<file path="src/rtl/riscv_mult_pkg.sv">
// Shared types for the iterative RISC-V multiplier: operation encoding, FSM states
// and operand-signedness helpers.
package riscv_mult_pkg;

  typedef enum logic [1:0] {
    MULT_MUL    = 2'd0,
    MULT_MULH   = 2'd1,
    MULT_MULHSU = 2'd2,
    MULT_MULHU  = 2'd3
  } mult_op_t;

  typedef enum logic [1:0] {
    S_IDLE   = 2'd0,
    S_MULT   = 2'd1,
    S_SIGN   = 2'd2,
    S_RESULT = 2'd3
  } smult_state_t;

  function automatic logic op_a_signed(mult_op_t op);
    return op != MULT_MULHU;
  endfunction

  function automatic logic op_b_signed(mult_op_t op);
    return (op == MULT_MUL) || (op == MULT_MULH);
  endfunction

endpackage

</file>
<file path="src/rtl/riscv_mult_slice.sv">
// One partial product: |a| times a SLICE_W-bit slice of |b|, shifted into place
// inside the 2*XLEN accumulator frame.
module riscv_mult_slice #(
  parameter int XLEN    = 32,
  parameter int SLICE_W = 16,
  parameter int KW      = 1
) (
  input  logic [XLEN-1:0]   a_abs_i,
  input  logic [SLICE_W-1:0] slice_i,
  input  logic [KW-1:0]     k_i,
  output logic [2*XLEN-1:0] pp_o
);

  logic [XLEN+SLICE_W-1:0] prod;

  assign prod = a_abs_i * slice_i;
  assign pp_o = (2*XLEN)'(prod) << (k_i * SLICE_W);

endmodule

</file>
<file path="src/rtl/riscv_mult_iter.sv">
// Iterative RV32M/RV64M multiplier (MUL/MULH/MULHSU/MULHU), one slice of |b| per cycle.
// Optional early-out on an all-zero upper |b| is enabled by RISCV_MULT_EARLY_OUT_EN.
module riscv_mult_iter
  import riscv_mult_pkg::*;
#(
  parameter int XLEN    = 32,
  parameter int SLICE_W = 16
) (
  input  logic            clk_i,
  input  logic            rstn_i,
  input  logic            req_i,
  input  logic [1:0]      op_i,
  input  logic [XLEN-1:0] a_i,
  input  logic [XLEN-1:0] b_i,
  input  logic            kill_i,
  output logic            busy_o,
  output logic            rdy_o,
  output logic [XLEN-1:0] result_o
);

  localparam int NB = XLEN / SLICE_W;
  localparam int KW = (NB > 1) ? $clog2(NB) : 1;

  generate
    if (XLEN % SLICE_W != 0) begin : g_bad_slice
      $error("riscv_mult_iter: XLEN must be a multiple of SLICE_W");
    end
  endgenerate

  smult_state_t      state_q, state_d;
  mult_op_t          op_q, op_d;
  logic              neg_q, neg_d;
  logic [XLEN-1:0]   abs_a_q, abs_a_d;
  logic [XLEN-1:0]   abs_b_q, abs_b_d;
  logic [2*XLEN-1:0] acc_q, acc_d;
  logic [KW-1:0]     k_q, k_d;
  logic [XLEN-1:0]   result_q, result_d;
  logic              rdy_q, rdy_d;

  mult_op_t          op_in;
  logic              sign_a, sign_b;
  logic [XLEN-1:0]   abs_a_in, abs_b_in;
  logic [SLICE_W-1:0] cur_slice;
  logic [2*XLEN-1:0] pp;
  logic [2*XLEN-1:0] prod;
  logic              last_iter;

  // |x| fits in XLEN unsigned bits even for the most negative operand.
  assign op_in    = mult_op_t'(op_i);
  assign sign_a   = op_a_signed(op_in) & a_i[XLEN-1];
  assign sign_b   = op_b_signed(op_in) & b_i[XLEN-1];
  assign abs_a_in = sign_a ? (XLEN'(0) - a_i) : a_i;
  assign abs_b_in = sign_b ? (XLEN'(0) - b_i) : b_i;

  assign cur_slice = abs_b_q[k_q*SLICE_W +: SLICE_W];
  assign prod      = neg_q ? ((2*XLEN)'(0) - acc_q) : acc_q;

  riscv_mult_slice #(
    .XLEN    (XLEN),
    .SLICE_W (SLICE_W),
    .KW      (KW)
  ) u_slice (
    .a_abs_i (abs_a_q),
    .slice_i (cur_slice),
    .k_i     (k_q),
    .pp_o    (pp)
  );

`ifdef RISCV_MULT_EARLY_OUT_EN
  logic hi_zero;

  always_comb begin
    hi_zero = 1'b1;
    for (int j = 0; j < NB; j++) begin
      if ((j > int'(k_q)) && (abs_b_q[j*SLICE_W +: SLICE_W] != '0)) begin
        hi_zero = 1'b0;
      end
    end
    last_iter = (k_q == KW'(NB-1)) || hi_zero;
  end
`else
  assign last_iter = (k_q == KW'(NB-1));
`endif

  always_comb begin
    state_d  = state_q;
    op_d     = op_q;
    neg_d    = neg_q;
    abs_a_d  = abs_a_q;
    abs_b_d  = abs_b_q;
    acc_d    = acc_q;
    k_d      = k_q;
    result_d = result_q;

    case (state_q)
      S_IDLE: begin
        if (req_i) begin
          op_d = op_in;
          if ((a_i == '0) || (b_i == '0)) begin
            result_d = '0;
            state_d  = S_RESULT;
          end else begin
            abs_a_d = abs_a_in;
            abs_b_d = abs_b_in;
            neg_d   = sign_a ^ sign_b;
            acc_d   = '0;
            k_d     = '0;
            state_d = S_MULT;
          end
        end
      end
      S_MULT: begin
        acc_d = acc_q + pp;
        k_d   = k_q + 1'b1;
        if (last_iter) begin
          state_d = S_SIGN;
        end
      end
      S_SIGN: begin
        result_d = (op_q == MULT_MUL) ? prod[XLEN-1:0] : prod[2*XLEN-1:XLEN];
        state_d  = S_RESULT;
      end
      S_RESULT: begin
        state_d = S_IDLE;
      end
      default: begin
        state_d = S_IDLE;
      end
    endcase

    // A flush discards the operation without touching the visible result.
    if (kill_i && (state_q != S_IDLE)) begin
      state_d  = S_IDLE;
      result_d = result_q;
    end

    rdy_d = (state_d == S_RESULT);
  end

  always_ff @(posedge clk_i or negedge rstn_i) begin
    if (!rstn_i) begin
      state_q  <= S_IDLE;
      op_q     <= MULT_MUL;
      neg_q    <= 1'b0;
      abs_a_q  <= '0;
      abs_b_q  <= '0;
      acc_q    <= '0;
      k_q      <= '0;
      result_q <= '0;
      rdy_q    <= 1'b0;
    end else begin
      state_q  <= state_d;
      op_q     <= op_d;
      neg_q    <= neg_d;
      abs_a_q  <= abs_a_d;
      abs_b_q  <= abs_b_d;
      acc_q    <= acc_d;
      k_q      <= k_d;
      result_q <= result_d;
      rdy_q    <= rdy_d;
    end
  end

  assign busy_o   = (state_q != S_IDLE);
  assign rdy_o    = rdy_q;
  assign result_o = result_q;

endmodule
</file>
<file path="config.mk">
export PLATFORM = ihp-sg13g2
export DESIGN_NAME = riscv_mult_iter
export DESIGN_NICKNAME = d
export VERILOG_FILES = /design/src/rtl/riscv_mult_pkg.sv /design/src/rtl/riscv_mult_slice.sv /design/src/rtl/riscv_mult_iter.sv
export SDC_FILE = /design/constraint.sdc
export NUM_CORES = 2
export LEC_CHECK = 0
export BUFFER_PORTS_ARGS = -buffer_cell sg13g2_buf_2
export CORE_MARGIN = 24
export CORE_UTILIZATION = 48
export CTS_CLUSTER_DIAMETER = 100
export DETAILED_ROUTE_END_ITERATION = 8
export PLACE_DENSITY = 0.66
export SLEW_MARGIN = 25
export SYNTH_ARGS = -nofsm -noshare
export SYNTH_HDL_FRONTEND = slang
export SYNTH_SLANG_ARGS = --single-unit
</file>
<file path="constraint.sdc">
create_clock -name clk_i -period 7.3 [get_ports clk_i]
set_input_delay 1.46 -clock clk_i [delete_from_list [all_inputs] [get_ports clk_i]]
set_output_delay 1.46 -clock clk_i [all_outputs]
set_load 0.01 [all_outputs]
</file>
<file path="ihp-sg13g2_excerpts/config.mk">
# Some lines of ihp-sg13g2/config.mk
# The design's config.mk overrides what is set with ?=.
export DONT_USE_CELLS += \
sg13g2_lgcp_1 \
sg13g2_sighold \
sg13g2_slgcp_1 \
sg13g2_dfrbp_2
export CORE_MARGIN ?= 17.5
export PLACE_DENSITY ?= 0.65
export MIN_ROUTING_LAYER    ?= Metal2
export MAX_ROUTING_LAYER    ?= Metal5
</file>
<file path="ihp-sg13g2_excerpts/tech.lef">
# Some lines of ihp-sg13g2/lef/sg13g2_tech.lef
LAYER Metal2
  TYPE ROUTING ;
  DIRECTION VERTICAL ;
  PITCH 0.48 ;
  WIDTH 0.20 ;
END Metal2
LAYER Metal3
  TYPE ROUTING ;
  DIRECTION HORIZONTAL ;
  PITCH 0.42 ;
  WIDTH 0.20 ;
END Metal3
LAYER Metal4
  TYPE ROUTING ;
  DIRECTION VERTICAL ;
  PITCH 0.48 ;
  WIDTH 0.20 ;
END Metal4
LAYER Metal5
  TYPE ROUTING ;
  DIRECTION HORIZONTAL ;
  PITCH 0.42 ;
  WIDTH 0.20 ;
END Metal5
# Some lines of ihp-sg13g2/lef/sg13g2_stdcell.lef
SITE CoreSite
  CLASS CORE ;
  SIZE 0.48 BY 3.78 ;
END CoreSite
</file>
<file path="ihp-sg13g2_excerpts/setRC.tcl">
# Some lines of ihp-sg13g2/setRC.tcl
# kohm/um and pF/um, for estimates until the routed wires are extracted.
set_layer_rc -layer Metal2 -resistance 2.53519E-03 -capacitance 1.69121E-04
set_layer_rc -layer Metal3 -resistance 1.54329E-03 -capacitance 1.82832E-04
set_layer_rc -layer Metal4 -resistance 6.31424E-04 -capacitance 1.66454E-04
set_layer_rc -layer Metal5 -resistance 6.84051E-04 -capacitance 8.57431E-05
set_wire_rc -signal -resistance 2.07259E-03 -capacitance 1.73072E-04
set_wire_rc -clock -resistance 2.48603E-03 -capacitance 1.44812E-04
</file>
<file path="ihp-sg13g2_excerpts/cells.lib">
/* An excerpt, not the whole library; the values are those that the flow read. Cells: for some kinds
   of gate, the type with the most total area after synthesis. Some cells of the worst setup path
   after layout are included. Some of that path's arcs have their delay table, with only the index
   points near the path's slews and loads. Where several tables fit an arc's edges, the slowest sets
   its delay; tables that set no delay on this path are left out. Everything else is left out. */
/* ihp-sg13g2/lib/sg13g2_stdcell_typ_1p20V_25C.lib */
library (sg13g2_stdcell_typ_1p20V_25C) {
  delay_model : table_lookup;
  capacitive_load_unit (1,pf);
  leakage_power_unit : "1pW";
  time_unit : "1ns";
  voltage_unit : "1V";
  input_threshold_pct_fall : 50;
  input_threshold_pct_rise : 50;
  nom_temperature : 25;
  nom_voltage : 1.2;
  output_threshold_pct_fall : 50;
  output_threshold_pct_rise : 50;
  slew_lower_threshold_pct_fall : 20;
  slew_lower_threshold_pct_rise : 20;
  slew_upper_threshold_pct_fall : 80;
  slew_upper_threshold_pct_rise : 80;
  operating_conditions (sg13g2_stdcell_typ_1p20V_25C) {
    process : 1;
    temperature : 25;
    voltage : 1.2;
  }
  lu_table_template (TIMING_DELAY_7x7ds1) {
    variable_1 : input_net_transition;
    variable_2 : total_output_net_capacitance;
  }
  cell (sg13g2_a21oi_2) {
    area : 14.5152;
    pin (Y) {
      direction : "output";
      function : "!((A1*A2)+B1)";
      max_capacitance : 0.6;
      timing () {
        related_pin : "A1";
        timing_sense : negative_unate;
        timing_type : combinational;
        cell_fall (TIMING_DELAY_7x7ds1) {
          index_1 ("0.0186, 0.0966, 0.174");
          index_2 ("0.001, 0.0468, 0.078");
          values ( \
            "0.0360945, 0.133629, 0.197825", \
            "0.0637239, 0.17566, 0.240317", \
            "0.0806653, 0.212489, 0.280869" \
          );
        }
      }
    }
    pin (A1) {
      direction : "input";
      capacitance : 0.00581304;
      rise_capacitance : 0.00575811;
      fall_capacitance : 0.00586796;
    }
    pin (A2) {
      direction : "input";
      capacitance : 0.00608028;
      rise_capacitance : 0.00617136;
      fall_capacitance : 0.0059892;
    }
    pin (B1) {
      direction : "input";
      capacitance : 0.00564011;
      rise_capacitance : 0.00578165;
      fall_capacitance : 0.00549856;
    }
  }
  cell (sg13g2_buf_8) {
    area : 23.5872;
    pin (X) {
      direction : "output";
      function : "A";
      max_capacitance : 2.4;
      timing () {
        related_pin : "A";
        timing_sense : positive_unate;
        timing_type : combinational;
        cell_rise (TIMING_DELAY_7x7ds1) {
          index_1 ("0.0186, 0.0966");
          index_2 ("0.001, 0.1872");
          values ( \
            "0.0558704, 0.128711", \
            "0.0936785, 0.167695" \
          );
        }
      }
    }
    pin (A) {
      direction : "input";
      capacitance : 0.00856578;
      rise_capacitance : 0.00870885;
      fall_capacitance : 0.00842272;
    }
  }
  cell (sg13g2_dfrbpq_1) {
    area : 48.9888;
    cell_leakage_power : 510.516;
    pin (Q) {
      direction : "output";
      function : "IQ";
      max_capacitance : 0.3;
    }
    pin (CLK) {
      direction : "input";
      capacitance : 0.00276968;
      rise_capacitance : 0.00296935;
      fall_capacitance : 0.00253673;
    }
    pin (D) {
      direction : "input";
      capacitance : 0.00141962;
      rise_capacitance : 0.00140953;
      fall_capacitance : 0.00142972;
    }
    pin (RESET_B) {
      direction : "input";
      capacitance : 0.00508666;
      rise_capacitance : 0.00509659;
      fall_capacitance : 0.00507838;
    }
    ff (IQ,IQN) {
      clear : "RESET_B'";
      clocked_on : "CLK";
      next_state : "D";
    }
  }
  cell (sg13g2_dfrbpq_2) {
    area : 50.8032;
    pin (Q) {
      direction : "output";
      function : "IQ";
      max_capacitance : 0.6;
      timing () {
        related_pin : "CLK";
        timing_sense : non_unate;
        timing_type : rising_edge;
        cell_rise (TIMING_DELAY_7x7ds1) {
          index_1 ("0.0186, 0.0966");
          index_2 ("0.001, 0.0468");
          values ( \
            "0.167479, 0.239245", \
            "0.205028, 0.276785" \
          );
        }
      }
    }
    pin (CLK) {
      direction : "input";
      capacitance : 0.00277906;
      rise_capacitance : 0.00297907;
      fall_capacitance : 0.00254571;
    }
    pin (D) {
      direction : "input";
      capacitance : 0.00142328;
      rise_capacitance : 0.00141333;
      fall_capacitance : 0.00143324;
    }
    pin (RESET_B) {
      direction : "input";
      capacitance : 0.00513072;
      rise_capacitance : 0.00514108;
      fall_capacitance : 0.00512209;
    }
    ff (IQ,IQN) {
      clear : "RESET_B'";
      clocked_on : "CLK";
      next_state : "D";
    }
  }
  cell (sg13g2_mux2_2) {
    area : 19.9584;
    pin (X) {
      direction : "output";
      function : "(!S*A0)+(S*A1)";
      max_capacitance : 0.6;
      timing () {
        related_pin : "S";
        timing_sense : negative_unate;
        timing_type : combinational;
        when : "(A0 * !A1)";
        cell_fall (TIMING_DELAY_7x7ds1) {
          index_1 ("0.0186, 0.0966");
          index_2 ("0.001, 0.0468");
          values ( \
            "0.15996, 0.238554", \
            "0.193317, 0.272163" \
          );
        }
      }
    }
    pin (A0) {
      direction : "input";
      capacitance : 0.00277208;
      rise_capacitance : 0.00281155;
      fall_capacitance : 0.0027326;
    }
    pin (A1) {
      direction : "input";
      capacitance : 0.00287527;
      rise_capacitance : 0.00291488;
      fall_capacitance : 0.00283566;
    }
    pin (S) {
      direction : "input";
      capacitance : 0.00504218;
      rise_capacitance : 0.0050886;
      fall_capacitance : 0.00499575;
    }
  }
  cell (sg13g2_nand2_1) {
    area : 7.2576;
    cell_leakage_power : 81.2456;
    pin (Y) {
      direction : "output";
      function : "!(A*B)";
      max_capacitance : 0.3;
    }
    pin (A) {
      direction : "input";
      capacitance : 0.00288593;
      rise_capacitance : 0.00292764;
      fall_capacitance : 0.00284422;
    }
    pin (B) {
      direction : "input";
      capacitance : 0.00297812;
      rise_capacitance : 0.00309603;
      fall_capacitance : 0.0028602;
    }
  }
  cell (sg13g2_o21ai_1) {
    area : 9.072;
    cell_leakage_power : 126.64;
    pin (Y) {
      direction : "output";
      function : "!((A1+A2)*B1)";
      max_capacitance : 0.3;
      timing () {
        related_pin : "A2";
        timing_sense : negative_unate;
        timing_type : combinational;
        cell_rise (TIMING_DELAY_7x7ds1) {
          index_1 ("0.0186, 0.0966");
          index_2 ("0.001, 0.0234");
          values ( \
            "0.0584838, 0.216364", \
            "0.0878974, 0.251992" \
          );
        }
      }
    }
    pin (A1) {
      direction : "input";
      capacitance : 0.00337155;
      rise_capacitance : 0.00346418;
      fall_capacitance : 0.00327892;
    }
    pin (A2) {
      direction : "input";
      capacitance : 0.0033406;
      rise_capacitance : 0.00352754;
      fall_capacitance : 0.00315366;
    }
    pin (B1) {
      direction : "input";
      capacitance : 0.00320963;
      rise_capacitance : 0.00329962;
      fall_capacitance : 0.00311964;
    }
  }
  cell (sg13g2_or3_1) {
    area : 12.7008;
    pin (X) {
      direction : "output";
      function : "(A+B+C)";
      max_capacitance : 0.3;
      timing () {
        related_pin : "B";
        timing_sense : positive_unate;
        timing_type : combinational;
        cell_rise (TIMING_DELAY_7x7ds1) {
          index_1 ("0.0186, 0.0966, 0.174");
          index_2 ("0.001, 0.0234");
          values ( \
            "0.0619402, 0.128653", \
            "0.100845, 0.168181", \
            "0.126526, 0.195142" \
          );
        }
      }
    }
    pin (A) {
      direction : "input";
      capacitance : 0.00259423;
      rise_capacitance : 0.00260481;
      fall_capacitance : 0.00258366;
    }
    pin (B) {
      direction : "input";
      capacitance : 0.00252763;
      rise_capacitance : 0.00256438;
      fall_capacitance : 0.00249088;
    }
    pin (C) {
      direction : "input";
      capacitance : 0.00240308;
      rise_capacitance : 0.00249939;
      fall_capacitance : 0.00230678;
    }
  }
  cell (sg13g2_xnor2_1) {
    area : 14.5152;
    cell_leakage_power : 194.767;
    pin (Y) {
      direction : "output";
      function : "!(A^B)";
      max_capacitance : 0.3;
    }
    pin (A) {
      direction : "input";
      capacitance : 0.00562179;
      rise_capacitance : 0.00565498;
      fall_capacitance : 0.0055886;
    }
    pin (B) {
      direction : "input";
      capacitance : 0.00508831;
      rise_capacitance : 0.00510961;
      fall_capacitance : 0.00506701;
    }
  }
  cell (sg13g2_xor2_1) {
    area : 14.5152;
    pin (X) {
      direction : "output";
      function : "(A^B)";
      max_capacitance : 0.3;
      timing () {
        related_pin : "B";
        timing_sense : positive_unate;
        timing_type : combinational;
        when : "!A";
        cell_fall (TIMING_DELAY_7x7ds1) {
          index_1 ("0.0186, 0.0966");
          index_2 ("0.001, 0.0234, 0.039");
          values ( \
            "0.0809645, 0.141876, 0.177067", \
            "0.112178, 0.174534, 0.210026" \
          );
        }
      }
    }
    pin (A) {
      direction : "input";
      capacitance : 0.00574527;
      rise_capacitance : 0.00581365;
      fall_capacitance : 0.00567688;
    }
    pin (B) {
      direction : "input";
      capacitance : 0.00513561;
      rise_capacitance : 0.00521677;
      fall_capacitance : 0.00505445;
    }
  }
}
</file>
---- The excerpt's cells in the synthesized netlist ----
cells by type
  library cell      number  area (sq um)
  xnor2_1           689     10001.0
  dfrbpq_1          167     8181.1
  nand2_1           941     6829.4
  o21ai_1           731     6631.6
  xor2_1            220     3193.3
  or3_1             93      1181.2
  buf_8             45      1061.4
  a21oi_2           13      188.7
  mux2_2            3       59.9
  other types (30)  3506    33187.1
  all cells         6408    70514.7

---- Cell delays on the worst setup path of the routed design ----
Extracted parasitics: loads include the wires, and delays are computed at the effective capacitance, not at the whole load.
launch
  path kind ............................... register to register
  clock arrival at the launching flip-flop .. 0.3039 ns
arc by arc
  library cell     pins    edges       wire delay to the input (ns)  input slew (ns)  fanout  output load (pF)  arc delay (ns)
  dfrbpq_2         CLK->Q  rise->rise  0.0000                        0.0306           3       0.0295            0.2178
  buf_8            A->X    rise->rise  0.0001                        0.0708           5       0.0424            0.0972
  buf_8            A->X    rise->rise  0.0010                        0.0353           8       0.0492            0.0822
  mux2_2           S->X    rise->fall  0.0011                        0.0370           3       0.0256            0.2098
  buf_8            A->X    fall->fall  0.0003                        0.0706           8       0.0438            0.1025
  a221oi_1         B2->Y   fall->rise  0.0005                        0.0323           2       0.0076            0.1712
  or3_1            B->X    rise->rise  0.0000                        0.1635           3       0.0195            0.1793
  a22oi_1          A1->Y   rise->fall  0.0004                        0.0889           1       0.0071            0.1014
  buf_2            A->X    fall->fall  0.0001                        0.0897           4       0.0167            0.1155
  or3_1            B->X    fall->fall  0.0002                        0.0392           2       0.0071            0.1558
  mux2_2           A0->X   fall->fall  0.0000                        0.0451           4       0.0192            0.1638
  a21o_1           A2->X   fall->fall  0.0001                        0.0595           2       0.0089            0.1398
  [44 not listed]  -       -           -                             -                -       -                 -
  a21oi_2          A1->Y   rise->fall  0.0001                        0.1334           3       0.0182            0.1172
  o21ai_1          A2->Y   fall->rise  0.0004                        0.0853           1       0.0071            0.1281
  a22oi_1          A2->Y   rise->fall  0.0001                        0.1096           1       0.0061            0.1059
  o21ai_1          A2->Y   fall->rise  0.0001                        0.0766           3       0.0162            0.1905
  a21o_1           A2->X   rise->rise  0.0003                        0.1908           5       0.0193            0.2051
  a221oi_1         B1->Y   rise->fall  0.0001                        0.0912           1       0.0072            0.1042
  nor4_2           A->Y    fall->rise  0.0001                        0.0992           2       0.0089            0.1846
  a21oi_1          A2->Y   rise->fall  0.0001                        0.1394           1       0.0040            0.0977
  o21ai_1          A1->Y   fall->rise  0.0000                        0.0560           1       0.0042            0.1028
  a21oi_1          A1->Y   rise->fall  0.0000                        0.0864           1       0.0068            0.0922
  xor2_1           B->X    fall->fall  0.0000                        0.0671           1       0.0046            0.1102
  o21ai_1          A2->Y   fall->rise  0.0000                        0.0597           1       0.0023            0.0835
at the end point
  data arrival time ....................... 8.8444 ns
  data required time ...................... 7.4823 ns
  setup slack ............................. -1.3622 ns

==> reports/qor.csv <==
metric;value;unit
drt total wl;189000;um
Top delay family on crit path;compound AO/OA/AOI/OAI gates;
top cells by area, synth;xnor2_1, dfrbpq_1, nand2_1;
cell mode on critical path;o21ai_1;
highest clock rate;115;MHz
fin. max-slew vios;0;
num rows;100;
ANT cells;0;
detailed-route vias per instance;6.07;
clock sinks;167;
Worst Skew;0.0143;ns
Layout Area Growth over Synthesis;20.8;%
final hold viol count;0;
status;finished, violations left;
fin util;58.8;%
Startpoint Class;flip-flop;
Seq/Total Area, Yosys;11.6;%
cell count after synthesis;6408;
GP Congestion;0.532;
cell taking the most area after synthesis;xnor2_1;
maximum net fanout on the critical path;8;
layout cell share with drive strength beyond 1;7.92;%
Clock Path Buffers;3;
max incr delay on CP;0.22;ns
CTS Root Cell;buf_16;
Ys Warns;1;
worst rel slew slack;74.3;%
chip height;431;um
First DRT Iteration DRCs;3315;
failing checks;fanout limit, setup timing;
Syn Std Cell Area;70500;um2
Seq cells post-synth;167;
WL/cell;23.3;um
Hold/Removal Path Class;flip-flop to flip-flop;
vias;49200;
share of the synthesized area in the top cell type;14.2;%
largest net degree at the start of global routing;17;
grt total ovfl;0;
total of max-cap violations;0;
Antenna Nets Post-Route;0;
drt pass-1 iters;5;
final worst setup slack;-1.36;ns
crit path kind;flip-flop to flip-flop;
Final nets;8169;
full die area;186000;um2
first-pass GRT wire length;288000;um
Avg Synthesized Cell Area;11.0;um2
synth unique cells;39;
fin crit share;119;%
Total Routing Usage GR;12.6;%
minimum clock period;8.66;ns
Num CTS Buffers;49;
final setup violation count;18;
RSZ-0062 raised after global routing;true;
max-fanout violation count;1;
Core Region;145000;um2
Slowest-stage cell, CP;dfrbpq_2;
num tapcells;0;
starting density of the core;48.7;%
Critical Path Sink Type;flip-flop;
CTS tree;built;
PortBufs;103;
Chip Width;431;um
number of top-level pins;104;
Req. time, crit path;7.48;ns
CP arrival;8.84;ns
Net Count, Synth;6478;
initial antenna violation count;0;
WP buf/inv;16;
clock latency on the worst-skew pair;0.31;ns
Reg clk slew, reported paths;0.03;ns
# H-tree levels;5;
hpwl dp;156000;um
Tightest Pin Transition;0.644;ns
number of global-route vias before repair;45900;
Post-route DRC;0;
-- kinds of logic (layout without fill, tap and decap cells) --
logic type	Yosys count	count (layout)	synth area share (%)
xor+xnor	909	909	18.7
simple gates	2668	2668	32.6
mux	50	50	1.29
flops	167	167	11.6
buf+inv	973	2670	12.0
compound gates	1641	1641	23.8
-- repair_timing --
action                                  4_1_cts  5_1_grt
pin swaps                                    93      177
setup buffers                               149      112
hold buffers                                  0        0
gates cloned                                  0        0
gates resized for setup                      87      132
endpoints found under the setup margin       12       24
-- layout by cell type, fill, tap and decap left out, drive strengths merged, types with 140 or more instances in the layout --
master  count
a21o      178
o21ai     731
nand3     175
nand2     947
xor2      220
a21oi     412
a221oi    173
xnor2     689
and2      227
nand2b    140
buf      2461
inv       209
dfrbpq    167
a22oi     147
nor2      436
-- cells in the mapped netlist --
| cell type | count |
|---|---|
| nand4_1 | 128 |
| nor2_2 | 2 |
| and3_1 | 58 |
| a21o_1 | 176 |
| nor2b_1 | 101 |
| buf_1 | 497 |
| nor3_2 | 2 |
| a21oi_1 | 399 |
| inv_2 | 1 |
| nor2_1 | 434 |
| buf_2 | 156 |
| inv_1 | 201 |
| buf_4 | 66 |
| and4_1 | 25 |
| mux2_2 | 3 |
| a22oi_1 | 147 |
| a221oi_1 | 173 |
| nand2b_2 | 3 |
| buf_16 | 7 |
| a21o_2 | 2 |
| mux2_1 | 47 |
| nand2b_1 | 137 |
| or4_1 | 10 |
| xor2_1 | 220 |
| xnor2_1 | 689 |
| a21oi_2 | 13 |
| nor3_1 | 124 |
| nand3_1 | 175 |
| nand2_1 | 941 |
| and2_1 | 227 |
| dfrbpq_1 | 167 |
| o21ai_1 | 731 |
| buf_8 | 45 |
| or2_1 | 134 |
| nand3b_1 | 35 |
| nand2_2 | 6 |
| or3_1 | 93 |
| nor4_2 | 4 |
| nor4_1 | 29 |
-- registers in the layout, indices dropped and copies added (netlist names) --
register	count
result_o	32
neg_q	1
abs_a_q	32
state_q	2
acc_q	64
rdy_o	1
op_q	2
k_q	1
abs_b_q	32
-- path summary, 6_finish.rpt --
check	slack, ns	endpoint	start	cells after the start
min	0.28	result_o[22]$_DFFE_PN0P_	result_o[22]$_DFFE_PN0P_	2
min in group asynchronous	1.49	acc_q[27]$_DFFE_PN0P_	rstn_i	1
max reg2reg	-1.36	acc_q[63]$_DFFE_PN0P_	k_q$_DFFE_PN0P_	67
max in group asynchronous	4.33	abs_b_q[14]$_DFFE_PN0P_	rstn_i	7
min reg2reg	0.28	result_o[22]$_DFFE_PN0P_	result_o[22]$_DFFE_PN0P_	2
max	-1.36	acc_q[63]$_DFFE_PN0P_	k_q$_DFFE_PN0P_	67
-- through the flow --
step	TNS, ns	worst slack [ns]	hold slack (ns)	instances	instance area [um2]
global placement	-3.34	-0.635	0.271	7821	80300
floorplan	-0.257	-0.199	0.270	6408	70600
global route	-24.48	-1.89	0.297	8105	85200
detailed placement	-6.09	-0.886	0.275	7821	80300
finish	-14.22	-1.36	0.277	8105	85200
CTS	-5.73	-0.550	0.281	8027	84000
-- routing by layer --
metal	routed length, um	vias up	track usage [%]	share of wire (%)
Metal1	-	25000	-	-
Metal2	86300	21800	28.5	46
Metal3	85700	2270	21.5	45
Metal4	15900	92	1.11	8.4
Metal5	734	-	0.0439	0.39
-- cell type report --
cell class,count,area [um2]
Fill cell,8444,59600
Multi-Input combinational cell,5268,54400
Timing Repair Buffer,2411,19200
Sequential cell,167,8180
Clock buffer,50,2230
Inverter,202,1100
Clock inverter,7,38.1
-- worst register-to-register path: cells and delay by family (launching register included) --
kind            cells  stage delay (ns)
mux                 2             0.37
compound gates     34             4.44
simple gates       14             1.67
xor+xnor            1             0.11
buf+inv            16             1.71
flops               1             0.22
Power is not shown: default switching activity piles up to over one toggle a cycle in this logic, so the estimate is an artifact.
